<file path="config.mk">
export PLATFORM = asap7
export DESIGN_NAME = alpha_serial_config_receiver_flat
export DESIGN_NICKNAME = d
export VERILOG_FILES = /design/src/rtl/alpha_serial_config_receiver_pkg.sv /design/src/rtl/alpha_serial_config_receiver_if.sv /design/src/rtl/alpha_pin_sync_edge.sv /design/src/rtl/alpha_serial_config_receiver.sv /design/src/flat_wrapper.sv
export SDC_FILE = /design/constraint.sdc
export NUM_CORES = 1
export LEC_CHECK = 0
export ABC_CLOCK_PERIOD_IN_PS = 390
export BUFFER_PORTS_ARGS = -buffer_cell BUFx2_ASAP7_75t_R
export CORE_MARGIN = 3
export CORE_UTILIZATION = 62
export CORNER = TC
export DETAILED_ROUTE_END_ITERATION = 10
export PLACE_DENSITY = 0.82
export SLEW_MARGIN = 20
export SYNTH_ARGS = -nofsm -noshare
export SYNTH_HDL_FRONTEND = slang
export SYNTH_SLANG_ARGS = --single-unit
</file>
<file path="constraint.sdc">
# times in ps, capacitances in fF
create_clock -name clock -period 390 [get_ports clock]
set_input_delay 39 -clock clock [delete_from_list [all_inputs] [get_ports clock]]
set_output_delay 39 -clock clock [all_outputs]
set_load 1 [all_outputs]
</file>
<file path="src/rtl/alpha_serial_config_receiver_pkg.sv">
// Shared ALPHA serial-config definitions: frame layout, counter widths, dreset qualification, FSM encoding.
// Used by both the transmitter and the receiver so that the two ends agree on the frame format.
package alpha_serial_config_receiver_pkg;

  localparam int unsigned ADDR_WIDTH         = 4;
  localparam int unsigned DATA_WIDTH         = 12;
  localparam int unsigned FRAME_BITS         = ADDR_WIDTH + DATA_WIDTH;
  localparam int unsigned CNT_WIDTH          = $clog2(FRAME_BITS + 2);
  localparam int unsigned DRESET_MIN_DEFAULT = 8;

  // Frame is shifted MSB first: addr MSB arrives first, data LSB arrives last.
  typedef struct packed {
    logic [ADDR_WIDTH-1:0] addr;
    logic [DATA_WIDTH-1:0] data;
  } frame_t;

  typedef enum logic [1:0] {
    ST_IDLE        = 2'd0,
    ST_SHIFT       = 2'd1,
    ST_DRESET_PEND = 2'd2,
    ST_DRESET_HOLD = 2'd3
  } state_t;

endpackage

</file>
<file path="src/rtl/alpha_serial_config_receiver_if.sv">
// Pin and status bundle of the ALPHA serial configuration port.
// master = the side driving sin/sclk/pclk; slave = the receiver.
interface alpha_serial_config_receiver_if;
  import alpha_serial_config_receiver_pkg::*;

  logic                  sin;
  logic                  sclk;
  logic                  pclk;
  logic [ADDR_WIDTH-1:0] read_addr;
  logic [DATA_WIDTH-1:0] read_data;
  logic                  write_strobe;
  logic [ADDR_WIDTH-1:0] write_addr;
  logic [DATA_WIDTH-1:0] write_data;
  logic                  frame_error;
  logic                  dreset_detected;
  logic [CNT_WIDTH-1:0]  bit_count;

  modport master (
    output sin, sclk, pclk, read_addr,
    input  read_data, write_strobe, write_addr, write_data, frame_error, dreset_detected, bit_count
  );

  modport slave (
    input  sin, sclk, pclk, read_addr,
    output read_data, write_strobe, write_addr, write_data, frame_error, dreset_detected, bit_count
  );

endinterface

</file>
<file path="src/rtl/alpha_pin_sync_edge.sv">
// STAGES-deep synchroniser for one asynchronous pin, plus one extra flop for rising-edge detection.
// STAGES must be at least 2.
module alpha_pin_sync_edge #(
  parameter int unsigned STAGES = 2
) (
  input  logic clock,
  input  logic reset,
  input  logic pin,
  output logic level,
  output logic rise_c
);

  logic [STAGES-1:0] sync_q;
  logic              last_q;

  always_ff @(posedge clock or negedge reset) begin
    if (!reset) begin
      sync_q <= '0;
      last_q <= 1'b0;
    end else begin
      sync_q <= {sync_q[STAGES-2:0], pin};
      last_q <= sync_q[STAGES-1];
    end
  end

  assign level  = sync_q[STAGES-1];
  assign rise_c = level & ~last_q;

endmodule

</file>
<file path="src/rtl/alpha_serial_config_receiver.sv">
// ALPHA serial configuration receiver: shifts frames on sclk, latches them into a register file on pclk,
// and treats sclk&pclk held high for a qualified duration as a register-file clear (dreset).
module alpha_serial_config_receiver
  import alpha_serial_config_receiver_pkg::*;
#(
  parameter int unsigned NUM_REGS          = 16,
  parameter int unsigned SYNC_STAGES       = 2,
  parameter int unsigned DRESET_MIN_CYCLES = DRESET_MIN_DEFAULT
) (
  input logic                          clock,
  input logic                          reset,
  alpha_serial_config_receiver_if.slave bus
);

  localparam int unsigned           HOLD_WIDTH = $clog2(DRESET_MIN_CYCLES + 1);
  localparam logic [CNT_WIDTH-1:0]  CNT_FULL   = CNT_WIDTH'(FRAME_BITS);
  localparam logic [CNT_WIDTH-1:0]  CNT_OVER   = CNT_WIDTH'(FRAME_BITS + 1);
  localparam logic [HOLD_WIDTH-1:0] HOLD_DONE  = HOLD_WIDTH'(DRESET_MIN_CYCLES);

  logic                  sin_lvl, sclk_lvl, pclk_lvl;
  logic                  sclk_rise_c, pclk_rise_c, sin_rise_unused;
  state_t                state_q, state_n, resume_q, resume_n;
  logic [HOLD_WIDTH-1:0] hold_q, hold_n;
  logic                  do_shift_c, do_latch_c, do_clear_c, both_high_c;
  logic [FRAME_BITS-1:0] shift_q;
  frame_t                frame_c;
  logic                  frame_ok_c;
  logic [DATA_WIDTH-1:0] regs_q [NUM_REGS];

  // sin uses the same depth as sclk so the sampled bit lines up with the detected sclk edge.
  alpha_pin_sync_edge #(.STAGES(SYNC_STAGES)) u_sin_sync (
    .clock(clock), .reset(reset), .pin(bus.sin), .level(sin_lvl), .rise_c(sin_rise_unused));
  alpha_pin_sync_edge #(.STAGES(SYNC_STAGES)) u_sclk_sync (
    .clock(clock), .reset(reset), .pin(bus.sclk), .level(sclk_lvl), .rise_c(sclk_rise_c));
  alpha_pin_sync_edge #(.STAGES(SYNC_STAGES)) u_pclk_sync (
    .clock(clock), .reset(reset), .pin(bus.pclk), .level(pclk_lvl), .rise_c(pclk_rise_c));

  assign frame_c     = frame_t'(shift_q);
  assign frame_ok_c  = (bus.bit_count == CNT_FULL) && (32'(frame_c.addr) < NUM_REGS);
  assign both_high_c = sclk_lvl & pclk_lvl;

  always_ff @(posedge clock or negedge reset) begin
    if (!reset) begin
      state_q  <= ST_IDLE;
      resume_q <= ST_IDLE;
      hold_q   <= '0;
    end else begin
      state_q  <= state_n;
      resume_q <= resume_n;
      hold_q   <= hold_n;
    end
  end

  // Both lines high pre-empts any edge, so a same-cycle sclk/pclk rise neither shifts nor latches.
  always_comb begin
    state_n    = state_q;
    resume_n   = resume_q;
    hold_n     = hold_q;
    do_shift_c = 1'b0;
    do_latch_c = 1'b0;
    do_clear_c = 1'b0;
    unique case (state_q)
      ST_IDLE, ST_SHIFT: begin
        if (both_high_c) begin
          state_n  = ST_DRESET_PEND;
          resume_n = state_q;
          hold_n   = HOLD_WIDTH'(1);
        end else if (sclk_rise_c) begin
          do_shift_c = 1'b1;
          state_n    = ST_SHIFT;
        end else if (pclk_rise_c) begin
          do_latch_c = 1'b1;
          state_n    = ST_IDLE;
        end
      end
      ST_DRESET_PEND: begin
        if (!both_high_c) begin
          state_n = resume_q;
        end else if (hold_q >= HOLD_DONE) begin
          state_n    = ST_DRESET_HOLD;
          do_clear_c = 1'b1;
        end else begin
          hold_n = hold_q + HOLD_WIDTH'(1);
        end
      end
      ST_DRESET_HOLD: begin
        if (!sclk_lvl && !pclk_lvl) state_n = ST_IDLE;
      end
      default: state_n = ST_IDLE;
    endcase
  end

  always_ff @(posedge clock or negedge reset) begin
    if (!reset) begin
      shift_q             <= '0;
      bus.bit_count       <= '0;
      bus.read_data       <= '0;
      bus.write_strobe    <= 1'b0;
      bus.write_addr      <= '0;
      bus.write_data      <= '0;
      bus.frame_error     <= 1'b0;
      bus.dreset_detected <= 1'b0;
      for (int i = 0; i < NUM_REGS; i++) regs_q[i] <= '0;
    end else begin
      bus.write_strobe    <= 1'b0;
      bus.frame_error     <= 1'b0;
      bus.dreset_detected <= 1'b0;
      bus.read_data       <= (32'(bus.read_addr) < NUM_REGS) ? regs_q[bus.read_addr] : '0;
      if (do_shift_c) begin
        shift_q <= {shift_q[FRAME_BITS-2:0], sin_lvl};
        if (bus.bit_count != CNT_OVER) bus.bit_count <= bus.bit_count + CNT_WIDTH'(1);
      end
      if (do_latch_c) begin
        bus.bit_count <= '0;
        if (frame_ok_c) begin
          regs_q[frame_c.addr] <= frame_c.data;
          bus.write_strobe     <= 1'b1;
          bus.write_addr       <= frame_c.addr;
          bus.write_data       <= frame_c.data;
        end else begin
          bus.frame_error <= 1'b1;
        end
      end
      if (do_clear_c) begin
        shift_q             <= '0;
        bus.bit_count       <= '0;
        bus.dreset_detected <= 1'b1;
        for (int i = 0; i < NUM_REGS; i++) regs_q[i] <= '0;
      end
    end
  end

endmodule

</file>
<file path="src/flat_wrapper.sv">
// flat-port wrapper written by rule: the top's interface ports become plain ports
module alpha_serial_config_receiver_flat import alpha_serial_config_receiver_pkg::*;
#(
  parameter int unsigned NUM_REGS          = 16,
  parameter int unsigned SYNC_STAGES       = 2,
  parameter int unsigned DRESET_MIN_CYCLES = DRESET_MIN_DEFAULT
)
  (clock, reset, bus_sin, bus_sclk, bus_pclk, bus_read_addr, bus_read_data, bus_write_strobe, bus_write_addr, bus_write_data, bus_frame_error, bus_dreset_detected, bus_bit_count);
  alpha_serial_config_receiver_if bus_i ();
  input logic clock;
  input logic reset;
  input wire logic [$bits(bus_i.sin)-1:0] bus_sin;
  input wire logic [$bits(bus_i.sclk)-1:0] bus_sclk;
  input wire logic [$bits(bus_i.pclk)-1:0] bus_pclk;
  input wire logic [$bits(bus_i.read_addr)-1:0] bus_read_addr;
  output wire logic [$bits(bus_i.read_data)-1:0] bus_read_data;
  output wire logic [$bits(bus_i.write_strobe)-1:0] bus_write_strobe;
  output wire logic [$bits(bus_i.write_addr)-1:0] bus_write_addr;
  output wire logic [$bits(bus_i.write_data)-1:0] bus_write_data;
  output wire logic [$bits(bus_i.frame_error)-1:0] bus_frame_error;
  output wire logic [$bits(bus_i.dreset_detected)-1:0] bus_dreset_detected;
  output wire logic [$bits(bus_i.bit_count)-1:0] bus_bit_count;
  assign bus_i.sin = bus_sin;
  assign bus_i.sclk = bus_sclk;
  assign bus_i.pclk = bus_pclk;
  assign bus_i.read_addr = bus_read_addr;
  assign bus_read_data = bus_i.read_data;
  assign bus_write_strobe = bus_i.write_strobe;
  assign bus_write_addr = bus_i.write_addr;
  assign bus_write_data = bus_i.write_data;
  assign bus_frame_error = bus_i.frame_error;
  assign bus_dreset_detected = bus_i.dreset_detected;
  assign bus_bit_count = bus_i.bit_count;
  alpha_serial_config_receiver #(.NUM_REGS(NUM_REGS), .SYNC_STAGES(SYNC_STAGES), .DRESET_MIN_CYCLES(DRESET_MIN_CYCLES)) u_core (.clock(clock), .reset(reset), .bus(bus_i));
endmodule
</file>
==> Word-level counts from Yosys, hierarchy flattened <==
Index checks and enable logic that the tools add are counted.
{ "totals": {"input_bits": 9, "output_inout_bits": 36, "regBits": 260, "wordCells": 115} }
{ "classes": {"muxes": 41, "n_eq_ne": 11, "magnitude_cmp": 4, "n_addsub": 2, "n_bitwise": 7, "n_reduce_logical": 18} }
{ "op_table": {"columns": ["operator", "n"], "rows": [
  ["$mux W192", 3],
  ["$bwmux W192", 1],
  ["$bmux W12 S4", 1],
  ["$demux W12 S4", 1],
  ["$mux W12", 3],
  ["$mux W16", 2],
  ["$mux W5", 4],
  ["$mux W1", 15],
  ["$mux W2", 6],
  ["$mux W4", 3],
  ["$ge A5 B5 Y1 const B", 2],
  ["$not A4 Y5", 2],
  ["$pmux W4 S2", 1],
  ["$reduce_and A2 Y1", 4],
  ["$reduce_bool A2 Y1", 4],
  ["$ne A2 B1 Y1 const B", 3],
  ["$pmux W2 S3", 1],
  ["$reduce_bool A3 Y1", 2],
  ["$add A5 B1 Y5 const B", 1],
  ["$eq A5 B5 Y1 const B", 1],
  ["$lt A5 B1 Y1 const B", 1],
  ["$ne A5 B5 Y1 const B", 1],
  ["$add A4 B1 Y4 const B", 1],
  ["$eq A2 B2 Y1 const B", 2],
  ["13 further kinds", 18]
]} }

==> Logic depth before layout (Yosys ltp) <==
Gate-level depths: netlist of run 1.
{ "depth": {"depth_word": 9, "ltp_mapped": 9, "mapped_depth_nobuf": 5} }

==> Cells and area by module <==
From an unflattened synthesis of run 1, not the netlist that was laid out.
{ "hier_totals": {"cells_unflattened": 1530, "hier_area_um2": 214.195} }
{ "by_module_without_submodules": {"columns": ["module", "instances", "cells_per_inst", "area_each_um2", "seq_area_each_um2"], "rows": [
  ["alpha_serial_config_receiver", 1, 1509, 209.821, 95.528],
  ["alpha_pin_sync_edge", 3, 7, 1.458, 1.137]
]} }

==> Worst setup path before layout of run 1 <==
No wires, ideal clock.
{ "synth_timing": {"path_kind": "register to register", "from": "register u_core.bus.bit_count[0] (netlist name)", "to": "register u_core.regs_q[15] (netlist bit)", "arrival_ps": 312.3, "setup_slack_ps": 58.0, "path_buffers": 3, "path_stages_with_launch": 9, "setup_ps": 19.7, "required_ps": 370.3, "synth_period_minus_slack_ps": 332.0, "path_cell_list": "DFFASRHQNx1 -> INVx3 -> OR5x1 -> BUFx6f -> OR5x1 -> BUFx6f -> BUFx12f -> NAND2x1 -> OA211x2"} }
{ "synth_via": {"elab_chain_cells": 3} }
{ "synth_rtl": {"columns": ["item", "line", "rtl"], "rows": [
  ["$eq A5 B5 Y1", "alpha_serial_config_receiver.sv:39", "assign frame_ok_c = (bus.bit_count == CNT_FULL) && (32'(frame_c.addr) < NUM_REGS);"],
  ["$reduce_bool A2 Y1 (no source line)", null, null],
  ["$reduce_and A2 Y1 (no source line)", null, null],
  ["end signal: indexed assignment", "alpha_serial_config_receiver.sv:116", "regs_q[frame_c.addr] <= frame_c.data;"],
  ["end: declaration", "alpha_serial_config_receiver.sv:28", "logic [DATA_WIDTH-1:0] regs_q [NUM_REGS];"]
]} }
No other way between the ends.
A chain may end at the register's enable or synchronous reset.

==> Final worst setup path of run 1 <==
{ "layout_timing": {"from": "register u_core.u_sclk_sync.sync_q[1]", "to": "register u_core.regs_q[101] (netlist bit)"} }
{ "layout_via": {"elab_chain_cells": 6, "elab_cells_between_ends": 11, "classes_between": "mux: 6; bitwise: 2; reduce/logical: 3"} }
{ "layout_rtl": {"columns": ["item", "line", "rtl"], "rows": [
  ["start: declaration", "alpha_pin_sync_edge.sv:13", "logic [STAGES-1:0] sync_q;"],
  ["start signal: assignment", "alpha_pin_sync_edge.sv:21", "sync_q <= {sync_q[STAGES-2:0], pin};"],
  ["$and A1 B1 Y1", "alpha_pin_sync_edge.sv:27", "assign rise_c = level & ~last_q;"],
  ["$mux W1", "alpha_serial_config_receiver.sv:68", "end else if (sclk_rise_c) begin"],
  ["$mux W1", "alpha_serial_config_receiver.sv:64", "if (both_high_c) begin"],
  ["$mux W1", "alpha_serial_config_receiver.sv:62", "unique case (state_q)"],
  ["$reduce_bool A2 Y1 (no source line)", null, null],
  ["$reduce_and A2 Y1 (no source line)", null, null]
]} }
Several ways; a longest one is shown, not always the timed one.

==> flow_summary.yaml, run 1 <==
setup_path:
  critPathMaxStageDelay_ps: 86
  cp.required_ps: 471
  cp.arrival_ps: 454
  worstSetupPathType: "register to register"
  crit_chain: "INVx3, OR4x1, OR5x1, BUFx3, NAND2x1, OA211x2"
  start_kind: "register"
  crit_family: "simple AND/OR/NAND/NOR gates"
  slowest_stage: "DFFASRHQNx1"
  critPathBufInv: 2
  critPathMaxFanout: 24
  cp-end-kind: "register"
cells_and_area:
  layout_common_cells: "315 x NAND2x1, 307 x OA211x2, 260 x DFFASRHQNx1, 260 x TIEHIx1, 159 x INVx1"
  layout.nets: 1590
  area_growth_pct: 10.00
  stdcell_count: 1728
  drive_gt1_frac: 0.3125
  layout_commonest_cell: "NAND2x1"
  diodes: 0
timing:
  fmax_mhz: 2687
  final_max_slew_viol_count: 0
  finalHoldViolCount: 0
  setup_viol: 0
  max_slew_margin: 0.1968
  period_share: 0.9544
  worst_clock_skew_ps: 7.831
  rsz0062_at_grt: "false"
  finalSetupTns_ps: 0
  tightest_slew_ps: 257.0
  min_period_ps: 372.2
place:
  routabilityCongestion: 0.5458
  io_buffer_count: 44
  dp.cells: 1657
  dp_hpwl_mm: 2.473
logic_synthesis:
  postSynthAreaPerCell_um2: 0.1473
  syn_inst: 1328
  synth_comb_area_leader: "compound AO/OA/AOI/OAI gates"
  ys_ff_latch: 260
  synth_compound_area_frac: 0.2100
  synthSimpleGateAreaFrac: 0.1887
  ys_types: 26
  ys_warn_count: 1
  yosysSeqAreaShare: 0.5039
  netlist_area_um2: 195.6
  synthXorXnorAreaFrac: 0.0008199
  synthAdderAreaFrac: 0
pwr:
  power_density_nw_per_um2: 7111
  internal_power_w: 0.0009945
  peakVddDrop_mv: 3.376
  finalPower_w: 0.001530
  power_frac_comb: 0.207
  p_leak_nw: 153.6
  swShare: 0.3500
  p_clk_frac: 0.420
  p_switching_w: 0.0005355
  seqPwrFrac: 0.373
die:
  floorplan.initialDensity: 0.6391
  coreArea_um2: 306.1
  fp.dieW_um: 23.76
  fp.dieArea_um2: 564.6
  num_rows: 64
  dieHeight_um: 23.76
  io_pins: 45
detailed_routing:
  detail-route-antenna-nets: 0
  viasPerCell: 7.866
  wirelength_mm: 4.152
  drt_iter0_drc: 454
  drc: 0
  firstDrtPassIters: 4
  vias: 13590
  wl_per_cell_um: 2.403
clocking:
  clock_sinks: 260
  cts_setup_buffers: 0
  clk_path_buf_depth: 3
  clk_pin_slew_ps: 16
  cts_tree: "done"
  clockRootBuffer: "BUFx4"
  cts_max_level: 1
  cts_buffers: 31
  worstSkewPairLatency_ps: 104
  cts_hold_buf: 18
grt:
  grt_pass1_vias: 11880
  grt_max_degree: 109
  grt_pass1_wl_mm: 6.464
  grt_usage: 0.08579
  overflow: 0
job:
  drv_cap: 0
run_status:
  outcome: "complete, no violations"
min_path:
  hold_path.class: "primary input to async pin"
## area by class of cell
cell class	count	area, um^2
well taps	128	3.732
multi-input cells	768	78.16
repair buffers	96	8.296
flip-flops and latches	260	98.56
clock buffers	51	7.698
inverters	164	7.275
clock inverters	1	0.07290
tie cells	260	11.37
fillers	1544	90.89
## state kept, by name, indices dropped and copies added (netlist names)
register,flops
u_core.bus.write_strobe,1
u_core.hold_q,4
u_core.bus.frame_error,1
u_core.bus.write_data,12
u_core.u_sclk_sync.last_q,1
u_core.frame_c,16
u_core.state_q,2
u_core.bus.read_data,12
u_core.bus.bit_count,5
u_core.regs_q,192
u_core.u_sin_sync.sync_q,2
u_core.bus.dreset_detected,1
u_core.u_pclk_sync.sync_q,2
u_core.u_sclk_sync.sync_q,2
u_core.resume_q,2
u_core.bus.write_addr,4
u_core.u_pclk_sync.last_q,1
## synthesized netlist by cell type, drive strengths merged
library cell	instances	share of area
NAND2	315	0.14
OA211	307	0.18
DFFASRHQN	260	0.50
INV	164	0.037
BUF	135	0.059
OR3	35	0.016
OR4	27	0.014
OA21	20	0.010
AND3	14	0.0063
OA33	12	0.0089
OR5	9	0.0054
AOI21	6	0.0036
AO21	5	0.0022
AND2	4	0.0018
NOR2	4	0.0018
AND4	3	0.0016
OAI21	3	0.0018
OR2	3	0.0013
TIEHI	1	0.00022
XNOR2	1	0.00082
## layer usage
layer  global-route usage  share of wire  up-vias  routed length [um]
M2                 0.2038           0.33     7592                1357
M3                 0.1804           0.51     1159                2138
M1                      -              -     4779                   -
M4                0.02069           0.14       63                 595
M6                      0              0        0                   0
M7                      0              0        -                   0
M5                0.01041          0.015        0                  61
## tightest hold or removal path, stage by stage
cell and delay (ps):
BUFx2 13, BUFx2 15, BUFx2 16, BUFx8 23, BUFx10 31
## through the flow
step	util	area, um^2	hold WS (ps)	setup slack (ps)
floorplan	-	206.9	17.84	58.05
global placement	0.6728	205.9	44.61	34.89
detailed placement	0.6728	205.9	44.65	28.94
CTS	0.7028	215.1	0.03728	22.34
global route	0.7030	215.2	2.076	5.704
finish	0.7030	215.2	1.327	17.79
## power groups by stage
stage | registers [W] | logic (W) | clock network, W
6_report | 0.000571 | 0.000317 | 0.000642
4_1_cts | 0.000571 | 0.000313 | 0.000642
3_3_place_gp | 0.000581 | 0.000306 | 0
3_5_place_dp | 0.000582 | 0.000309 | 0
2_1_floorplan | 0.000570 | 0.000249 | 0
5_1_grt | 0.000573 | 0.000331 | 0.000668
## final timing paths
check / start / slack (ps) / cells after the start / end
hold reg to reg: u_core.u_sin_sync.sync_q[0] / 46 / 1 / u_core.u_sin_sync.sync_q[1]
min in group clock: bus_read_addr[2] / 11 / 3 / u_core.bus.read_data[2]
setup reg to reg: u_core.u_sclk_sync.sync_q[1] / 18 / 6 / u_core.regs_q[101]
max in group asynchronous: reset / 298 / 5 / u_core.regs_q[168]
hold / removal: reset / 1 / 5 / u_core.regs_q[2]
setup / recovery: u_core.u_sclk_sync.sync_q[1] / 18 / 6 / u_core.regs_q[101]
## logic make-up (layout without fill, tap and decap cells)
family                 Yosys count  after routing
AND/OR/NAND/NOR                414            414
buffers and inverters          299            312
AO/OA/AOI/OAI                  353            353
other                            1            260
XOR/XNOR                         1              1
flip-flops                     260            260
No activity file was read; power rests on OpenSTA's default activity.
==> inputs of run 2 (changes only) <==
Settings changed: CORE_UTILIZATION 62 to 40, PLACE_DENSITY 0.82 to default, REMOVE_ABC_BUFFERS from default to 1.
==> flow_summary.yaml, run 2 (same netlist as run 1, synthesis figures left out) <==
clocking:
  ctsResizeCount: 0
  clockRootBuffer: "BUFx8"
  cts_buffers: 16
  cts_max_level: 1
  clk_path_buf_depth: 3
  worstSkewPairLatency_ps: 86
  clock_sinks: 260
  clk_pin_slew_ps: 18
  cts_tree: "done"
grt:
  grt_pass1_vias: 11720
  overflow: 0
  grt_max_degree: 86
  grt_pass1_wl_mm: 6.579
  grt_usage: 0.06236
setup_path:
  reg2reg_slack_ps: 27
  cp-end-kind: "register"
  cp.arrival_ps: 427
  reg2reg_depth: 7
  r2r-end: "u_core.regs_q[98]"
  critPathMaxFanout: 33
  worstSetupPathType: "register to register"
  cp.required_ps: 454
  crit_end: "u_core.regs_q[98]"
  start_kind: "register"
  r2r-start: "u_core.bus.bit_count[1]"
  startpoint: "u_core.bus.bit_count[1]"
place:
  routabilityCongestion: 0.5461
  dpl_cell_area_um2: 207.8
  io_buffer_count: 44
  dp_hpwl_mm: 2.587
timing:
  final_max_slew_viol_count: 0
  setup_viol: 0
  hold_slack_ps: 3.787
  min_period_ps: 362.8
  fmax_mhz: 2756
  period_share: 0.9302
  tightest_slew_ps: 205.6
  finalSetupTns_ps: 0
  finalHoldViolCount: 0
  worst_clock_skew_ps: 9.031
  rsz0062_at_grt: "false"
  max_slew_margin: 0.3576
die:
  dieHeight_um: 28.11
  num_rows: 81
  fp.dieArea_um2: 790.3
  io_pins: 45
  fp.dieW_um: 28.11
  coreArea_um2: 483.0
  floorplan.initialDensity: 0.4050
pwr:
  power_density_nw_per_um2: 6875
  peakVddDrop_mv: 3.753
  p_leak_nw: 154.0
detailed_routing:
  vias: 13390
  wl_per_cell_um: 2.446
  wirelength_mm: 4.252
  viasPerCell: 7.705
  detail-route-antenna-nets: 0
  firstDrtPassIters: 4
  drc: 0
  drt_iter0_drc: 430
cells_and_area:
  fin_area_um2: 215.0
  diodes: 0
  largest_reg_flops: 192
  utilization: 0.4450
  layout_commonest_cell: "NAND2x1"
  layout.nets: 1576
  drive_gt1_frac: 0.3020
  layout_common_cells: "315 x NAND2x1, 307 x OA211x2, 260 x DFFASRHQNx1, 260 x TIEHIx1, 159 x INVx1"
  top_register: "u_core.regs_q"
  area_growth_pct: 9.899
run_status:
  outcome: "complete, no violations"
min_path:
  hold_path.class: "primary input to async pin"
job:
  drv_cap: 0
## run 2: stage by stage
| stage | total power (W) | setup slack [ps] | instances |
|---|---|---|---|
| 2_1_floorplan | 0.0007812 | -225.6 | 1452 |
| 3_3_place_gp | 0.0008844 | 45.60 | 1698 |
| 3_5_place_dp | 0.0008853 | 42.70 | 1698 |
| 4_1_cts | 0.001486 | 35.11 | 1738 |
| 5_1_grt | 0.001531 | 18.06 | 1738 |
| 6_report | 0.001478 | 27.22 | 1738 |
## run 2: report_power, final
part	switching [W]	total (W)	internal, W
sequential	0.0000392	0.000569	0.000529
clock	0.000281	0.000601	0.000320
combinational	0.000214	0.000308	0.0000940
## run 2: metal layers
metal / GRT usage / wire, um
M4: 0.01389 / 341
M6: 0 / 0
M5: 0.007936 / 56
M2: 0.1508 / 1702
M7: 0 / 0
M3: 0.1292 / 2151
## run 2: layout make-up
type                            count  area [um^2]
Fill cell                        2421        268.1
Sequential cell                   260        98.56
Multi-Input combinational cell    768        78.16
Tie cell                          260        11.37
Timing Repair Buffer               97        8.602
Inverter                          164        7.275
Clock buffer                       23        5.890
Tap cell                          162        4.724
Clock inverter                      4       0.3791
## run 2: repair_timing
action,CTS,global route
hold buffers,13,0
hold endpoints to repair,119,0
setup buffers,0,0
## run 2: worst max-delay path, cell delays in order (launching register included)
cell and delay, ps:
DFFASRHQNx1 74, INVx2 19, OR5x1 47, BUFx6f 32
OR5x1 52, BUFx3 39, NAND2x1 23, OA211x2 29
## run 2: how the worst min path moves through the flow
| stage | endpoint | slack, ps | start |
|---|---|---|---|
| after floorplan | u_core.bus.bit_count[0] | 18 | reset |
| after global placement | u_core.u_pclk_sync.sync_q[0] | 45 | bus_pclk |
| after detailed placement | u_core.u_sin_sync.sync_q[0] | 45 | bus_sin |
| after CTS | u_core.u_sclk_sync.sync_q[0] | 0.8 | bus_sclk |
| after global routing | u_core.bus.write_data[3] | 0.2 | reset |
| final | u_core.bus.write_data[3] | 4 | reset |
==> inputs of run 3 (changes only) <==
--- a/config.mk
+++ b/config.mk
@@ -10,5 +10,7 @@
 export CORE_MARGIN = 3
-export CORE_UTILIZATION = 40
+export CORE_UTILIZATION = 50
 export CORNER = TC
+export CTS_CLUSTER_SIZE = 40
 export DETAILED_ROUTE_END_ITERATION = 10
+export PLACE_DENSITY = 0.69
 export REMOVE_ABC_BUFFERS = 1
==> constraint.sdc (replaced) <==
# times in ps, capacitances in fF
create_clock -name clock -period 390 [get_ports clock]
set_input_delay 58.5 -clock clock [delete_from_list [all_inputs] [get_ports clock]]
set_output_delay 58.5 -clock clock [all_outputs]
set_load 1 [all_outputs]
==> flow_summary.yaml, run 3 (same netlist as run 1, synthesis figures left out) <==
grt:
  grt_usage: 0.07310
  grt_pass1_vias: 11620
  grt_max_degree: 83
  grt_pass1_wl_mm: 6.468
  overflow: 0
place:
  dp_hpwl_mm: 2.511
  io_buffer_count: 44
  dpl_cell_area_um2: 207.5
  routabilityCongestion: 0.5448
  dp.cells: 1679
clocking:
  cts_max_level: 2
  cts_buffers: 34
  worstSkewPairLatency_ps: 96
  clock_sinks: 260
  clockRootBuffer: "BUFx4"
  cts_tree: "done"
  clk_pin_slew_ps: 15
  clk_path_buf_depth: 3
  ctsResizeCount: 0
cells_and_area:
  area_growth_pct: 10.63
  fin_area_um2: 216.4
  layout_commonest_cell: "NAND2x1"
  multi_input_area_um2: 78.16
  top_register: "u_core.regs_q"
  ff_latch_area_um2: 98.56
  drive_gt1_frac: 0.3116
  layout_common_cells: "315 x NAND2x1, 307 x OA211x2, 260 x DFFASRHQNx1, 260 x TIEHIx1, 159 x INVx1"
  largest_reg_flops: 192
  fillers: 1985
  stdcell_count: 1742
  diodes: 0
  layout.nets: 1592
setup_path:
  critPathMaxStageDelay_ps: 85
  reg2reg_depth: 7
  cp-end-kind: "register"
  critPathBufInv: 3
  r2r-end: "u_core.regs_q[50]"
  crit_chain: "INVx3, OR4x1, BUFx6f, OR5x1, BUFx3, NAND2x1, OA211x2"
  worstSetupPathType: "register to register"
  r2r-start: "u_core.u_sclk_sync.sync_q[1]"
  cp.required_ps: 464
  cp.arrival_ps: 433
  slowest_stage: "DFFASRHQNx1"
  crit_family: "simple AND/OR/NAND/NOR gates"
  startpoint: "u_core.u_sclk_sync.sync_q[1]"
  reg2reg_slack_ps: 30
  start_kind: "register"
  critPathMaxFanout: 35
pwr:
  peakVddDrop_mv: 2.817
  power_density_nw_per_um2: 7113
  p_leak_nw: 156.0
timing:
  min_period_ps: 359.8
  max_slew_margin: 0.3020
  tightest_slew_ps: 223.4
  final_max_slew_viol_count: 0
  rsz0062_at_grt: "false"
  fmax_mhz: 2779
  worst_clock_skew_ps: 7.230
  setup_viol: 0
  period_share: 0.9225
  finalHoldViolCount: 0
die:
  fp.dieArea_um2: 664.6
  coreArea_um2: 383.2
  num_rows: 72
  fp.dieW_um: 25.78
  io_pins: 45
  dieHeight_um: 25.78
  floorplan.initialDensity: 0.5105
detailed_routing:
  m3WireLength_mm: 2.048
  wirelength_mm: 4.166
  firstDrtPassIters: 4
  highest-signal-layer: "M5"
  route.m4.wl_um: 514
  vias: 13610
  detail-route-antenna-nets: 0
  drt_iter0_drc: 557
  wl_m2_mm: 1.516
  drc: 0
  viasPerCell: 7.812
  wl_per_cell_um: 2.392
run_status:
  outcome: "complete, no violations"
job:
  drv_cap: 0
min_path:
  hold_path.class: "primary input to async pin"
-- run 3: how the worst max path moves through the flow --
stage	endpoint	depth (start not counted)
after floorplan	u_core.bus.bit_count[0]	4
after global placement	u_core.regs_q[74]	7
after detailed placement	u_core.regs_q[74]	7
after CTS	u_core.regs_q[50]	7
after global routing	u_core.regs_q[50]	7
final	u_core.regs_q[50]	7
-- run 3: metal layers --
metal / GRT usage / vias up
M1: - / 4779
M2: 0.1778 / 7776
M3: 0.1438 / 962
M4: 0.02044 / 91
M5: 0.01413 / 0
M6: 0 / 0
M7: 0 / -
-- run 3: tightest hold or removal path, cell delays in order --
cell	delay, ps
BUFx2	13
BUFx2	16
BUFx8	23
BUFx6f	30
-- run 3: final cells by class --
cell class	instances	share of cell area
tie	260	0.05255
tap	144	0.01940
clock buffer	51	0.03685
inverter	164	0.03362
sequential	260	0.4555
timing repair buffer	95	0.04090
multi-input combinational	768	0.3612
-- run 3: what timing repair did --
action | CTS | global route
setup buffers | 0 | 0
hold endpoints to repair | 29 | 1
hold buffers | 11 | 1
-- run 3: report_power, final --
part	switching, W	internal, W
clock network	0.000275	0.000384
registers	0.0000407	0.000531
logic	0.000214	0.0000948
-- run 3: per-stage QoR --
stage | total power, W | setup WS (ps) | util | setup TNS (ps) | hold WS [ps]
global placement | 0.0008852 | 47.52 | 0.5417 | 0 | 47.24
floorplan | 0.0007812 | -225.6 | - | -46770 | 37.34
detailed placement | 0.0008876 | 44.29 | 0.5417 | 0 | 48.27
global route | 0.001594 | 22.65 | 0.5648 | 0 | 7.261
CTS | 0.001543 | 38.74 | 0.5646 | 0 | 7.810
finish | 0.001539 | 30.22 | 0.5648 | 0 | 10.08
